--- config.mk ---
export PLATFORM = asap7
export DESIGN_NAME = seq_mul_div
export DESIGN_NICKNAME = d
export VERILOG_FILES = /design/src/rtl/seq_mul_div.sv
export SDC_FILE = /design/constraint.sdc
export NUM_CORES = 1
export LEC_CHECK = 0
export BUFFER_PORTS_ARGS = -buffer_cell BUFx2_ASAP7_75t_R
export CORE_MARGIN = 2.5
export CORE_UTILIZATION = 58
export CORNER = WC
export CTS_BUF_LIST = BUFx8_ASAP7_75t_R
export DETAILED_ROUTE_END_ITERATION = 16
export PLACE_DENSITY_LB_ADDON = 0.25
export SYNTH_ARGS = -nofsm -noshare
export SYNTH_HDL_FRONTEND = slang
export SYNTH_SLANG_ARGS = --single-unit
--- constraint.sdc ---
# times in ps, capacitances in fF
create_clock -name clk -period 1020 [get_ports clk]
set_clock_uncertainty 15 [all_clocks]
set_input_delay 204 -clock clk [delete_from_list [all_inputs] [get_ports clk]]
set_output_delay 204 -clock clk [all_outputs]
set_load 2 [all_outputs]
--- src/rtl/seq_mul_div.sv ---
// rtl/seq_mul_div.sv - iterative signed/unsigned multiply/divide unit
//
// Accepts one MUL/MULH/DIV/REM request at a time and returns the result
// after WIDTH+1 cycles. Division by zero and signed overflow follow the
// RISC-V M rules.
//
// Ports:
//   clk, rst_n           clock, asynchronous active-low reset
//   in_valid / in_ready  request handshake (in_ready high only in IDLE)
//   op                   00 MUL, 01 MULH, 10 DIV, 11 REM
//   is_signed            two's-complement operands when 1
//   a, b                 multiplicand/dividend, multiplier/divisor
//   out_valid/out_ready  result handshake
//   result, div_zero     result word, DIV/REM by zero flag
//
// Optional feature: define SEQ_MUL_DIV_EARLY_OUT_EN to finish trivial
// operations (divide by zero, multiply by zero) directly from IDLE.

module seq_mul_div #(
   parameter int WIDTH = 32,
   parameter int CNT_W = $clog2(WIDTH+1)
) (
   input  logic             clk,
   input  logic             rst_n,
   input  logic             in_valid,
   output logic             in_ready,
   input  logic [1:0]       op,
   input  logic             is_signed,
   input  logic [WIDTH-1:0] a,
   input  logic [WIDTH-1:0] b,
   output logic             out_valid,
   input  logic             out_ready,
   output logic [WIDTH-1:0] result,
   output logic             div_zero
);

   localparam logic [1:0] S_IDLE = 2'd0;
   localparam logic [1:0] S_RUN  = 2'd1;
   localparam logic [1:0] S_FIX  = 2'd2;
   localparam logic [1:0] S_DONE = 2'd3;

   localparam logic [1:0] OP_MUL  = 2'b00;
   localparam logic [1:0] OP_MULH = 2'b01;
   localparam logic [1:0] OP_DIV  = 2'b10;
   localparam logic [1:0] OP_REM  = 2'b11;

   logic [1:0]         state;
   logic [1:0]         op_q;
   logic               neg_res;   // product/quotient must be negated
   logic               neg_rem;   // dividend was negative
   logic [WIDTH-1:0]   mag_a;
   logic [WIDTH-1:0]   mag_b;
   logic [CNT_W-1:0]   cnt;
   logic [2*WIDTH-1:0] acc;       // multiply accumulator {high, multiplier}
   logic [WIDTH-1:0]   quo;       // dividend shifting out, quotient in
   logic [WIDTH-1:0]   rem;

   assign in_ready  = (state == S_IDLE);
   assign out_valid = (state == S_DONE);

   // Operand magnitudes and signs at accept time.
   logic             a_neg, b_neg;
   logic [WIDTH-1:0] abs_a, abs_b;
   assign a_neg = is_signed & a[WIDTH-1];
   assign b_neg = is_signed & b[WIDTH-1];
   assign abs_a = a_neg ? -a : a;
   assign abs_b = b_neg ? -b : b;

   // Shift-add step: add the multiplicand into the high half when the
   // current multiplier bit is set, then shift the whole accumulator right.
   logic [WIDTH:0] mul_sum;
   assign mul_sum = {1'b0, acc[2*WIDTH-1:WIDTH]} + (acc[0] ? {1'b0, mag_a} : '0);

   // Restoring-division step on the WIDTH+1-bit partial remainder. Since
   // rem_sh < 2*mag_b, the top bit of the difference is a reliable borrow.
   logic [WIDTH:0] rem_sh;
   logic [WIDTH:0] rem_diff;
   logic           rem_ge;
   assign rem_sh   = {rem, quo[WIDTH-1]};
   assign rem_diff = rem_sh - {1'b0, mag_b};
   assign rem_ge   = ~rem_diff[WIDTH];

   // Sign correction and result selection. Signed MIN / -1 needs no
   // special handling: |MIN| / 1 = MIN with equal signs, remainder 0.
   logic [2*WIDTH-1:0] prod;
   logic [WIDTH-1:0]   quo_s, rem_s, a_orig, fix_res;
   logic               b_zero;
   assign prod   = neg_res ? -acc : acc;
   assign quo_s  = neg_res ? -quo : quo;
   assign rem_s  = neg_rem ? -rem : rem;
   assign a_orig = neg_rem ? -mag_a : mag_a;
   assign b_zero = (mag_b == '0);

   always_comb begin
      fix_res = '0;
      case (op_q)
         OP_MUL:  fix_res = prod[WIDTH-1:0];
         OP_MULH: fix_res = prod[2*WIDTH-1:WIDTH];
         OP_DIV:  fix_res = b_zero ? '1 : quo_s;
         OP_REM:  fix_res = b_zero ? a_orig : rem_s;
         default: fix_res = '0;
      endcase
   end

`ifdef SEQ_MUL_DIV_EARLY_OUT_EN
   logic             early;
   logic [WIDTH-1:0] early_res;
   always_comb begin
      early     = op[1] ? (b == '0) : ((a == '0) || (b == '0));
      early_res = '0;
      case (op)
         OP_DIV:  early_res = '1;
         OP_REM:  early_res = a;
         default: early_res = '0;
      endcase
   end
`endif

   always_ff @(posedge clk or negedge rst_n) begin
      if (!rst_n) begin
         state    <= S_IDLE;
         op_q     <= '0;
         neg_res  <= 1'b0;
         neg_rem  <= 1'b0;
         mag_a    <= '0;
         mag_b    <= '0;
         cnt      <= '0;
         acc      <= '0;
         quo      <= '0;
         rem      <= '0;
         result   <= '0;
         div_zero <= 1'b0;
      end else begin
         case (state)
            S_IDLE: begin
               if (in_valid) begin
                  op_q    <= op;
                  neg_res <= a_neg ^ b_neg;
                  neg_rem <= a_neg;
                  mag_a   <= abs_a;
                  mag_b   <= abs_b;
                  cnt     <= '0;
                  acc     <= {{WIDTH{1'b0}}, abs_b};
                  quo     <= abs_a;
                  rem     <= '0;
`ifdef SEQ_MUL_DIV_EARLY_OUT_EN
                  if (early) begin
                     result   <= early_res;
                     div_zero <= op[1];
                     state    <= S_DONE;
                  end else begin
                     state <= S_RUN;
                  end
`else
                  state <= S_RUN;
`endif
               end
            end
            S_RUN: begin
               if (op_q[1]) begin
                  rem <= rem_ge ? rem_diff[WIDTH-1:0] : rem_sh[WIDTH-1:0];
                  quo <= {quo[WIDTH-2:0], rem_ge};
               end else begin
                  acc <= {mul_sum, acc[WIDTH-1:1]};
               end
               cnt <= cnt + CNT_W'(1);
               if (cnt == CNT_W'(WIDTH-1)) begin
                  state <= S_FIX;
               end
            end
            S_FIX: begin
               result   <= fix_res;
               div_zero <= op_q[1] & b_zero;
               state    <= S_DONE;
            end
            S_DONE: begin
               if (out_ready) begin
                  state <= S_IDLE;
               end
            end
            default: state <= S_IDLE;
         endcase
      end
   end

endmodule

Word-level counts from Yosys, hierarchy flattened --
Index checks and enable logic that the tools add are counted.
Word-level totals: logic and storage cells 73, output and inout bits 35, input port bits 71, flip-flop bits (word level) 237
Cells by class: bitwise gates (word level) 5, add/subtract/negate cells 9, eq/ne operators 12, reduce and logical (&&, ||, !) cells 9, mux-type cells 26
Operator list (count):
- $mux 32 | 13
- $mux 64 | 3
- $neg 32->32 | 5
- $pmux 32 s2 | 2
- $pmux 32 s4 | 1
- $pmux 64 s2 | 1
- $neg 64->64 | 1
- $add 32x32->33 | 1
- $sub 33x32->33 | 1
- $logic_not 32->1 | 1
- $pmux 6 s2 | 1
- $reduce_and 3->1 | 3
- $eq 2x2->1 const B | 4
- $ne 2x2->1 const B | 4
- $pmux 2 s4 | 1
- $add 6x1->6 const B | 1
- $eq 6x5->1 const B | 1
- $mux 2 | 3
- $mux 6 | 1
- $eq 2x1->1 const B | 2
- $logic_not 2->1 | 2
- $reduce_and 2->1 | 2
- $and 1x1->1 | 3
- $ne 2x1->1 const B | 1
- 3 further kinds | 3

Longest topological paths before layout --
Gate-level depths: netlist of the first run.
word-level depth 4, mapped depth 20, depth with buffers taken out 13

Worst setup path before layout of the first run --
OpenSTA, ideal clock, no wires.
path type flip-flop to flip-flop, start point reg acc[0], end point reg acc[59], path slack -58.7 ps, path buffers 7, period minus slack after synthesis 1078.7 ps, setup time 41.1 ps, data required time 963.9 ps, stages on the path, launching flop included 21, data arrival time 1022.6 ps, path through DFFASRHQNx1 > BUFx3 > BUFx2 > BUFx3 > BUFx3 > BUFx3 > BUFx3 > BUFx2 > OR3x1 > INVx1 > FAx1 > NOR3x1 > AO221x1 > AO32x1 > AO31x2 > AO21x1 > AO21x1 > AO221x1 > AO221x1 > XNOR2x2 > OAI22x1
On the way: word-level cells in the longest chain between the ends 4
Ends and longest elaborated chain:
- from (decl) | RTL line 54 | logic [2*WIDTH-1:0] acc;
- from (signal assigned) | RTL line 143 | acc <= {{WIDTH{1'b0}}, abs_b};
- from (signal assigned) | RTL line 164 | acc <= {mul_sum, acc[WIDTH-1:1]};
- $mux 32 | RTL line 72 | assign mul_sum = {1'b0, acc[2*WIDTH-1:WIDTH]} + (acc[0] ? {1'b0, mag_a} : '0);
- $add 32x32->33 | RTL line 72
- $mux 64 | RTL line 160 | if (op_q[1]) begin
- $pmux 64 s2 | RTL line 134 | case (state)
No other way between the ends. The select of a mux whose other input is x is not followed. A chain may end at the register's enable or synchronous reset.

Worst setup path after layout of the first run --
start point reg mag_b[0], end point reg rem[11]
On the way: word-level cells in the longest chain between the ends 4
Ends and longest elaborated chain:
- from (decl) | RTL line 52 | logic [WIDTH-1:0] mag_b;
- from (signal assigned) | RTL line 141 | mag_b <= abs_b;
- $sub 33x32->33 | RTL line 80 | assign rem_diff = rem_sh - {1'b0, mag_b};
- $mux 32 | RTL line 161 | rem <= rem_ge ? rem_diff[WIDTH-1:0] : rem_sh[WIDTH-1:0];
- $mux 32 | RTL line 160
- $pmux 32 s2 | RTL line 134
- to (signal assigned) | RTL line 161
- to (decl) | RTL line 56 | logic [WIDTH-1:0] rem;
No other way between the ends. The select of a mux whose other input is x is not followed.

==> metrics.cfg, run 1 <==
[cts]
cts_setup_buffers=0
root_buffer=BUFx8
cts.clk_slew.worst_paths_ps=23
cts_hold_buf=0
cts_sinks=237
clockBufferDepth=3
cts_buffers=31
cts-resized-gates=0
clk_latency_ps=128
htreeDepth=1
cts_tree=done

[detailed_routing]
m3_length_um=4374
wirelength_m2_um=2898
drtAntennaViolNets=0
viasPerCell=8.958
wl_m4_um=1444
routedWlPerCell_um=3.039
drc=0
first_pass_iters=4
dr.first_iter.drc_count=817
wl_um=9014
num_vias=26569

[layout]
layout.nets=2839
syn2layout_area_growth_pct=4.787
nFillCells=2997
antenna_cells=0
layout-drive-gt1-share_pct=36.02
finalNonFillerCells=2966

[grt]
grt_pass1_vias=22680
grt_max_degree=66
grt_pass1_wl_um=13230
grt_overflow=0
grtUsageTotal_pct=12.37

[pwr]
switchingPower_uw=1030
ir_drop_v=0.002467
p_seq_share_pct=24.7
clkPwrFrac_pct=7.9
intPower_uw=1333
comb_power_share_pct=67.3
sw_frac_of_total_pct=43.54
p_per_area_nw_per_um2=6778
leakagePower_uw=3.521

[sta]
rsz0062_at_grt=no
finalSetupViolCount=0
fin_setup_tns_ps=0
fmax_ghz=1.147
slew_headroom_pct=15.31
finalMaxSlewViolations=0
max_slew.worst_pin.slew_ps=271.0
period_needed_ps=871.7
final-hold-violation-count=0
min_period_over_period_pct=85.46

[yosys]
synth_top_cell_by_area=DFFASRHQNx1
synth_ff_type=DFFASRHQNx1
synth_seq_cells=237
async_reset_ff_share_pct=100.0
synth_top_area_share_pct=26.96
syn_area_um2=333.2
synth_cells=2606
synth_common_cells=AO21x1, BUFx2, DFFASRHQNx1
syn_avg_cell_area_um2=0.1279
yosysSeqAreaShare_pct=26.96
synth_cell_type_count=40
yosysWarningCount=1
synth.most_common_cell=AO21x1
netlist_top_cells_area=DFFASRHQNx1, XNOR2x2, AO21x1, AND2x2, BUFx2

[setup_path]
reg2reg_depth=12
cp-start-kind=flip-flop
cp-end-kind=flip-flop
path_class=reg -> reg
worstPathRequired_ps=1098
critPathMaxFanout=35
arrival_ps=950

[die]
dieHeight_um=28.97
die_width_um=28.97
coreArea_um2=568.4
ios=106
row_count=88
start_util_pct=58.62
dieArea_um2=839.1

[placement]
finalWeightedCongestion=0.6444
numPortBuffers=105
dpl.cell_count=2909
hpwl_um=6950

[run_status]
status=finished, final reports clean

[flow_run]
max_cap_viol_count=0

[min_path]
hold_class=in -> async

==> worst paths after layout <==
| path | startpoint | to | slack, ps |
|---|---|---|---|
| min in group clk | result[26] | result[26] | 71 |
| max in group asynchronous | rst_n | state[1] | 710 |
| min reg2reg | result[26] | result[26] | 71 |
| max | mag_b[0] | rem[11] | 148 |
| min | rst_n | acc[48] | 66 |
| max reg2reg | mag_b[0] | rem[11] | 148 |
==> metrics by stage <==
stage               total power (uW)  setup WS, ps  hold slack (ps)  cell area (um2)  utilization (%)
floorplan                       1994         3.956            65.27            343.6                -
global placement                2128         123.1            70.25            341.3            60.05
detailed placement              2150         117.5            70.37            341.3            60.05
CTS                             2337         165.3            70.26            349.1            61.43
global route                    2432         132.1            64.34            349.1            61.43
finish                          2367         148.3            65.94            349.1            61.43
==> layout make-up <==
type                       count  area (um2)  area share [%]
clock buffer                  39       6.823           1.954
clock inverter                18       1.006          0.2881
inverter                     149       6.517           1.867
multi-input combinational   1969       218.5           62.57
sequential                   237       89.84           25.73
tap                          176       5.132           1.470
tie                          237       10.37           2.969
timing repair buffer         141       10.99           3.149
==> critical path, stage by stage (launching register included) <==
cell	delay, ps
DFFASRHQNx1	100
INVx1	43
AND2x2	41
FAx1	36
MAJx2	58
MAJx2	48
AO21x1	51
AOI211x1	56
OA31x2	65
XOR2x2	134
BUFx2	97
AO21x1	36
AO32x1	35
==> placed cells by master, fill, tap and decap left out, types with 6 or more instances in the layout <==
cell type	instances
AND2x2	213
AND3x1	145
AND4x1	51
AND5x1	28
AO21x1	294
AO221x1	61
AO22x1	12
AO32x1	65
AOI211x1	10
AOI21x1	59
BUFx2	124
BUFx5	9
BUFx8	40
DFFASRHQNx1	237
INVx1	159
MAJx2	32
NAND2x1	83
NAND3x1	14
NOR2x1	82
OA211x2	59
OA21x2	136
OA22x2	6
OAI21x1	98
OAI22x1	17
OR2x2	49
OR3x1	96
OR4x1	15
TIEHIx1	237
XNOR2x2	234
XOR2x2	76
==> registers in the layout (all words and copies together), names as in the netlist <==
register and count:
rem 32, mag_b 32, acc 64, quo 32
div_zero 1, result 32, neg_res 1, neg_rem 1
op_q 2, mag_a 32, state 2, cnt 6
==> logic make-up (layout without fill, tap and decap cells) <==
family / Yosys count / after routing / synth area share, %
buffers and inverters: 399 / 347 / 7.456
AND/OR/NAND/NOR: 786 / 786 / 21.63
AO/OA/AOI/OAI: 835 / 835 / 27.42
adder cells (fa/ha/maj): 34 / 34 / 1.383
other: 1 / 237 / 0.01313
XOR/XNOR: 314 / 314 / 15.13
flip-flops: 237 / 237 / 26.96
==> power groups by stage <==
stage                     Combinational (uW)  Clock (uW)  Sequential, uW
after floorplan                         1530           0             461
after global placement                  1550           0             580
after detailed placement                1570           0             582
after CTS                               1570         188             578
after global routing                    1640         197             592
final                                   1590         188             585
==> per-layer routing <==
metal	up-vias	share of wire [%]	global-route usage, %
M1	9256	-	-
M2	14544	32	28.28
M3	2507	49	25.33
M4	236	16	4.089
M5	24	2.8	2.158
M6	2	0.47	0.4077
M7	-	0	0
No activity file was read; power rests on OpenSTA's default activity.
==> inputs of run 2 (changes only) <==
--- a/config.mk
+++ b/config.mk
@@ -7,7 +7,7 @@
 export LEC_CHECK = 0
 export BUFFER_PORTS_ARGS = -buffer_cell BUFx2_ASAP7_75t_R
 export CORE_MARGIN = 2.5
-export CORE_UTILIZATION = 58
+export CORE_UTILIZATION = 60
 export CORNER = WC
 export CTS_BUF_LIST = BUFx8_ASAP7_75t_R
 export DETAILED_ROUTE_END_ITERATION = 16
==> constraint.sdc (replaced) <==
# times in ps, capacitances in fF
create_clock -name clk -period 990 [get_ports clk]
set_clock_uncertainty 15 [all_clocks]
set_input_delay 198 -clock clk [delete_from_list [all_inputs] [get_ports clk]]
set_output_delay 198 -clock clk [all_outputs]
set_load 2 [all_outputs]
==> metrics.cfg, run 2 (synthesis results as in run 1) <==
[detailed_routing]
routedWlPerCell_um=3.020
viasPerCell=8.981
first_pass_iters=5
drtAntennaViolNets=0
drc=0
num_vias=26666
dr.first_iter.drc_count=846
wl_um=8967

[placement]
placed_area_um2=341.4
hpwl_um=6919
dpl.cell_count=2907
numPortBuffers=105
finalWeightedCongestion=0.6522

[grt]
grt_pass1_wl_um=13250
grt_max_degree=90
grt_overflow=0
grtUsageTotal_pct=12.64
grt_pass1_vias=22752

[sta]
min_period_over_period_pct=84.64
fin_setup_tns_ps=0
rsz0062_at_grt=no
max_slew.worst_pin.slew_ps=340.7
finalMaxSlewViolations=22
fmax_ghz=1.193
period_needed_ps=837.9
finalSetupViolCount=0
slew_headroom_pct=-6.454
final-hold-violation-count=0

[cts]
cts_tree=done
clk_latency_ps=122
cts_setup_buffers=0
cts_hold_buf=0
cts-resized-gates=0
cts_buffers=35
cts_sinks=237
root_buffer=BUFx8
cts.clk_slew.worst_paths_ps=22
clockBufferDepth=3
htreeDepth=2

[run_status]
status=finished, violations left
violations=max-slew violations

[layout]
layout_commonest_cell=AO21x1
multi_input_area_um2=218.5
final_cell_area_um2=350.2
layout.nets=2845
largest_reg_flops=64
top_register=acc
utilization_pct=64.20
syn2layout_area_growth_pct=5.089
layout-drive-gt1-share_pct=36.32
mostFrequentLayoutCells=AO21x1, DFFASRHQNx1, TIEHIx1
finalNonFillerCells=2969
seq_area_um2=89.84
antenna_cells=0
nFillCells=2918

[setup_path]
critPathMaxFanout=33
path_class=reg -> reg
cp-end-kind=flip-flop
r2r-end=rem[16]
arrival_ps=930
critPathLaunch=mag_b[0]
reg2reg_from=mag_b[0]
reg2reg_depth=13
cp-start-kind=flip-flop
cp-endpoint=rem[16]
reg2reg_slack_ps=152
worstPathRequired_ps=1082

[die]
dieArea_um2=816.0
die_width_um=28.57
row_count=86
coreArea_um2=545.4
ios=106
dieHeight_um=28.57
start_util_pct=61.09

[pwr]
intPower_uw=1384
leakagePower_uw=3.536
switchingPower_uw=1065
ir_drop_v=0.003277
clkPwrFrac_pct=8.5
p_total_uw=2453
sw_frac_of_total_pct=43.43
p_seq_share_pct=24.5
comb_power_share_pct=67.1
p_per_area_nw_per_um2=7005

[flow_run]
max_cap_viol_count=0

[min_path]
hold_class=reg -> reg

## run 2: changes by cell type in the layout (fill, tap and decap cells not counted), sizes merged
cell / before / now
BUF: 180 / 185
CKINVDC: 0 / 1
INV: 167 / 168
## run 2: through the flow
step           hold WS (ps)  setup slack, ps
2_1_floorplan         65.27            1.474
3_3_place_gp          69.99            104.3
3_5_place_dp          71.73            99.27
4_1_cts               71.26            161.9
5_1_grt               73.07            124.6
6_report              71.09            152.1
## run 2: worst max-delay path, cell delays in order, from the launching register on
cell and delay, ps:
DFFASRHQNx1 100, INVx1 42, AND2x2 41, FAx1 36, MAJx2 54, MAJx2 47
AO21x1 46, AOI211x1 53, OA31x2 64, XOR2x2 121, BUFx2 89, NOR2x1 24
AO21x1 36, AO32x1 47
## run 2: worst min path at each step
stage	from	endpoint	slack, ps	cells after the start
floorplan	result[19]	result[19]	65	1
global placement	result[16]	result[16]	70	1
detailed placement	result[31]	result[31]	72	1
CTS	result[19]	result[19]	71	1
global route	result[16]	result[16]	73	1
finish	result[19]	result[19]	71	1
## run 2: area by class of cell
type | instances | area share [%]
tap | 172 | 1.432
clock inverter | 20 | 0.4122
tie | 237 | 2.961
sequential | 237 | 25.66
inverter | 149 | 1.861
multi-input combinational | 1969 | 62.39
clock buffer | 42 | 2.099
timing repair buffer | 143 | 3.185
## run 2: metal layers
| metal | wire [um] | GRT usage (%) | vias up |
|---|---|---|---|
| M7 | 0 | 0 | - |
| M6 | 13 | 0.07424 | 0 |
| M5 | 281 | 2.654 | 14 |
| M4 | 1502 | 5.214 | 238 |
| M3 | 4310 | 25.19 | 2529 |
| M2 | 2859 | 28.47 | 14617 |
| M1 | - | - | 9268 |
## run 2: power groups by stage
stage                     registers (uW)  clock network, uW  logic, uW
after CTS                            592                207       1620
after floorplan                      475                  0       1580
after detailed placement             597                  0       1620
after global routing                 607                216       1700
final                                600                207       1650
after global placement               594                  0       1600
==> inputs of run 3 (changes only) <==
==> constraint.sdc (replaced) <==
# times in ps, capacitances in fF
create_clock -name clk -period 823 [get_ports clk]
set_clock_uncertainty 15 [all_clocks]
set_input_delay 164.6 -clock clk [delete_from_list [all_inputs] [get_ports clk]]
set_output_delay 164.6 -clock clk [all_outputs]
set_load 2 [all_outputs]
==> metrics.cfg, run 3 (synthesis results as in run 1) <==
[sta]
period_needed_ps=808.1
min_period_over_period_pct=98.19
rsz0062_at_grt=no
slew_headroom_pct=5.405
finalSetupViolCount=0
fin_setup_tns_ps=0
fin_ws_ps=14.86
max_slew.worst_pin.slew_ps=302.7
fmax_ghz=1.237
final-hold-violation-count=0
fin_hold_ws_ps=33.83
finalMaxSlewViolations=0

[cts]
cts_sinks=237
clk_latency_ps=125
cts_tree=done
cts_setup_buffers=0
root_buffer=BUFx8
htreeDepth=2
clockBufferDepth=3
cts.clk_slew.worst_paths_ps=22
cts_buffers=34

[setup_path]
reg2reg_slack_ps=15
reg2reg_depth=12
cp-end-kind=flip-flop
worstPathRequired_ps=891
r2r-end=acc[59]
arrival_ps=876
reg2reg_from=acc[0]
cp-start-kind=flip-flop
critPathMaxFanout=38
path_class=reg -> reg

[layout]
largest_reg_flops=64
layout-drive-gt1-share_pct=37.82
layout.nets=2913
nFillCells=2869
top_register=acc
layout_commonest_cell=AO21x1
finalNonFillerCells=3038
syn2layout_area_growth_pct=6.629
mostFrequentLayoutCells=AO21x1, DFFASRHQNx1, TIEHIx1
antenna_cells=0

[placement]
finalWeightedCongestion=0.6618
dp_worst_setup_slack_ps=5.552
numPortBuffers=105
hpwl_um=7196
dpl.cell_count=2976

[grt]
grt_max_degree=85
grt_pass1_vias=23355
grtUsageTotal_pct=12.87
grt_overflow=0
grt_pass1_wl_um=13500

[die]
dieHeight_um=28.57
dieArea_um2=816.0
coreArea_um2=545.4
ios=106
row_count=86
start_util_pct=61.09
die_width_um=28.57

[detailed_routing]
viasPerCell=8.932
routedWlPerCell_um=3.011
route.top_layer_used=M7
drtAntennaViolNets=0
wl_um=9147
drc=0
m3_length_um=4406
wirelength_m2_um=2847
dr.first_iter.drc_count=972
num_vias=27135
wl_m4_um=1550
first_pass_iters=4

[flow_run]
max_cap_viol_count=0

[min_path]
hold_class=in -> async

[pwr]
p_per_area_nw_per_um2=8426
p_total_uw=2994
ir_drop_v=0.003064
leakagePower_uw=3.626

[run_status]
status=finished, final reports clean

[run 3: cell types whose count changed in the layout (fill, tap and decap cells not counted)]
cell and delta:
BUFx6f +1, BUFx2 +61, BUFx4 +1, BUFx4f +1, INVx4 +2, BUFx8 +1
CKINVDCx5p33 -1, BUFx3 +5, INVx2 -2, INVx1 +1, INVx3 -1
[run 3: worst max-delay path by stage]
stage / endpoint / from / slack [ps] / cells past startpoint
2_1_floorplan: acc[59] / acc[0] / -88 / 20
3_3_place_gp: acc[28] / b[3] / 16 / 11
3_5_place_dp: acc[28] / b[3] / 6 / 11
4_1_cts: acc[61] / acc[0] / 19 / 12
5_1_grt: acc[59] / acc[0] / 3 / 12
6_report: acc[59] / acc[0] / 15 / 12
[run 3: layer usage]
layer	up-vias	track usage (%)
M7	-	0
M3	2574	26.09
M5	14	2.890
M1	9407	-
M6	2	0.1336
M4	301	5.256
M2	14837	28.28
[run 3: stage by stage]
step / instance area (um2) / utilization (%)
6_report: 355.3 / 65.14
4_1_cts: 355.2 / 65.13
3_5_place_dp: 346.6 / 63.54
5_1_grt: 355.3 / 65.14
3_3_place_gp: 346.6 / 63.54
2_1_floorplan: 344.5 / -
[run 3: where the power goes]
part | switching (uW) | total [uW] | internal [uW]
Combinational | 962 | 2060 | 1090
Sequential | 227 | 685 | 458
Clock | 110 | 254 | 143
[run 3: repair_timing]
item                       in CTS  in global routing
gates resized for setup         0                  3
setup endpoints to repair       0                  2
hold buffers                    0                  0
[run 3: area by class of cell]
class,count,area (um2),area share [%]
Clock buffer,43,7.523,2.118
Clock inverter,19,1.152,0.3242
Inverter,149,6.517,1.834
Multi-Input combinational cell,1969,218.5,61.49
Sequential cell,237,89.84,25.29
Tap cell,172,5.016,1.412
Tie cell,237,10.37,2.918
Timing Repair Buffer,212,16.40,4.617
[run 3: critical path, stage by stage, from the launching register on]
cell and delay (ps):
DFFASRHQNx1 133, BUFx4 104, INVx1 47, BUFx3 60, OA21x2 44, AO32x1 39
AO31x2 47, AO21x1 47, AO21x1 45, AO221x1 50, AO221x1 48, XNOR2x2 58
OAI22x1 20
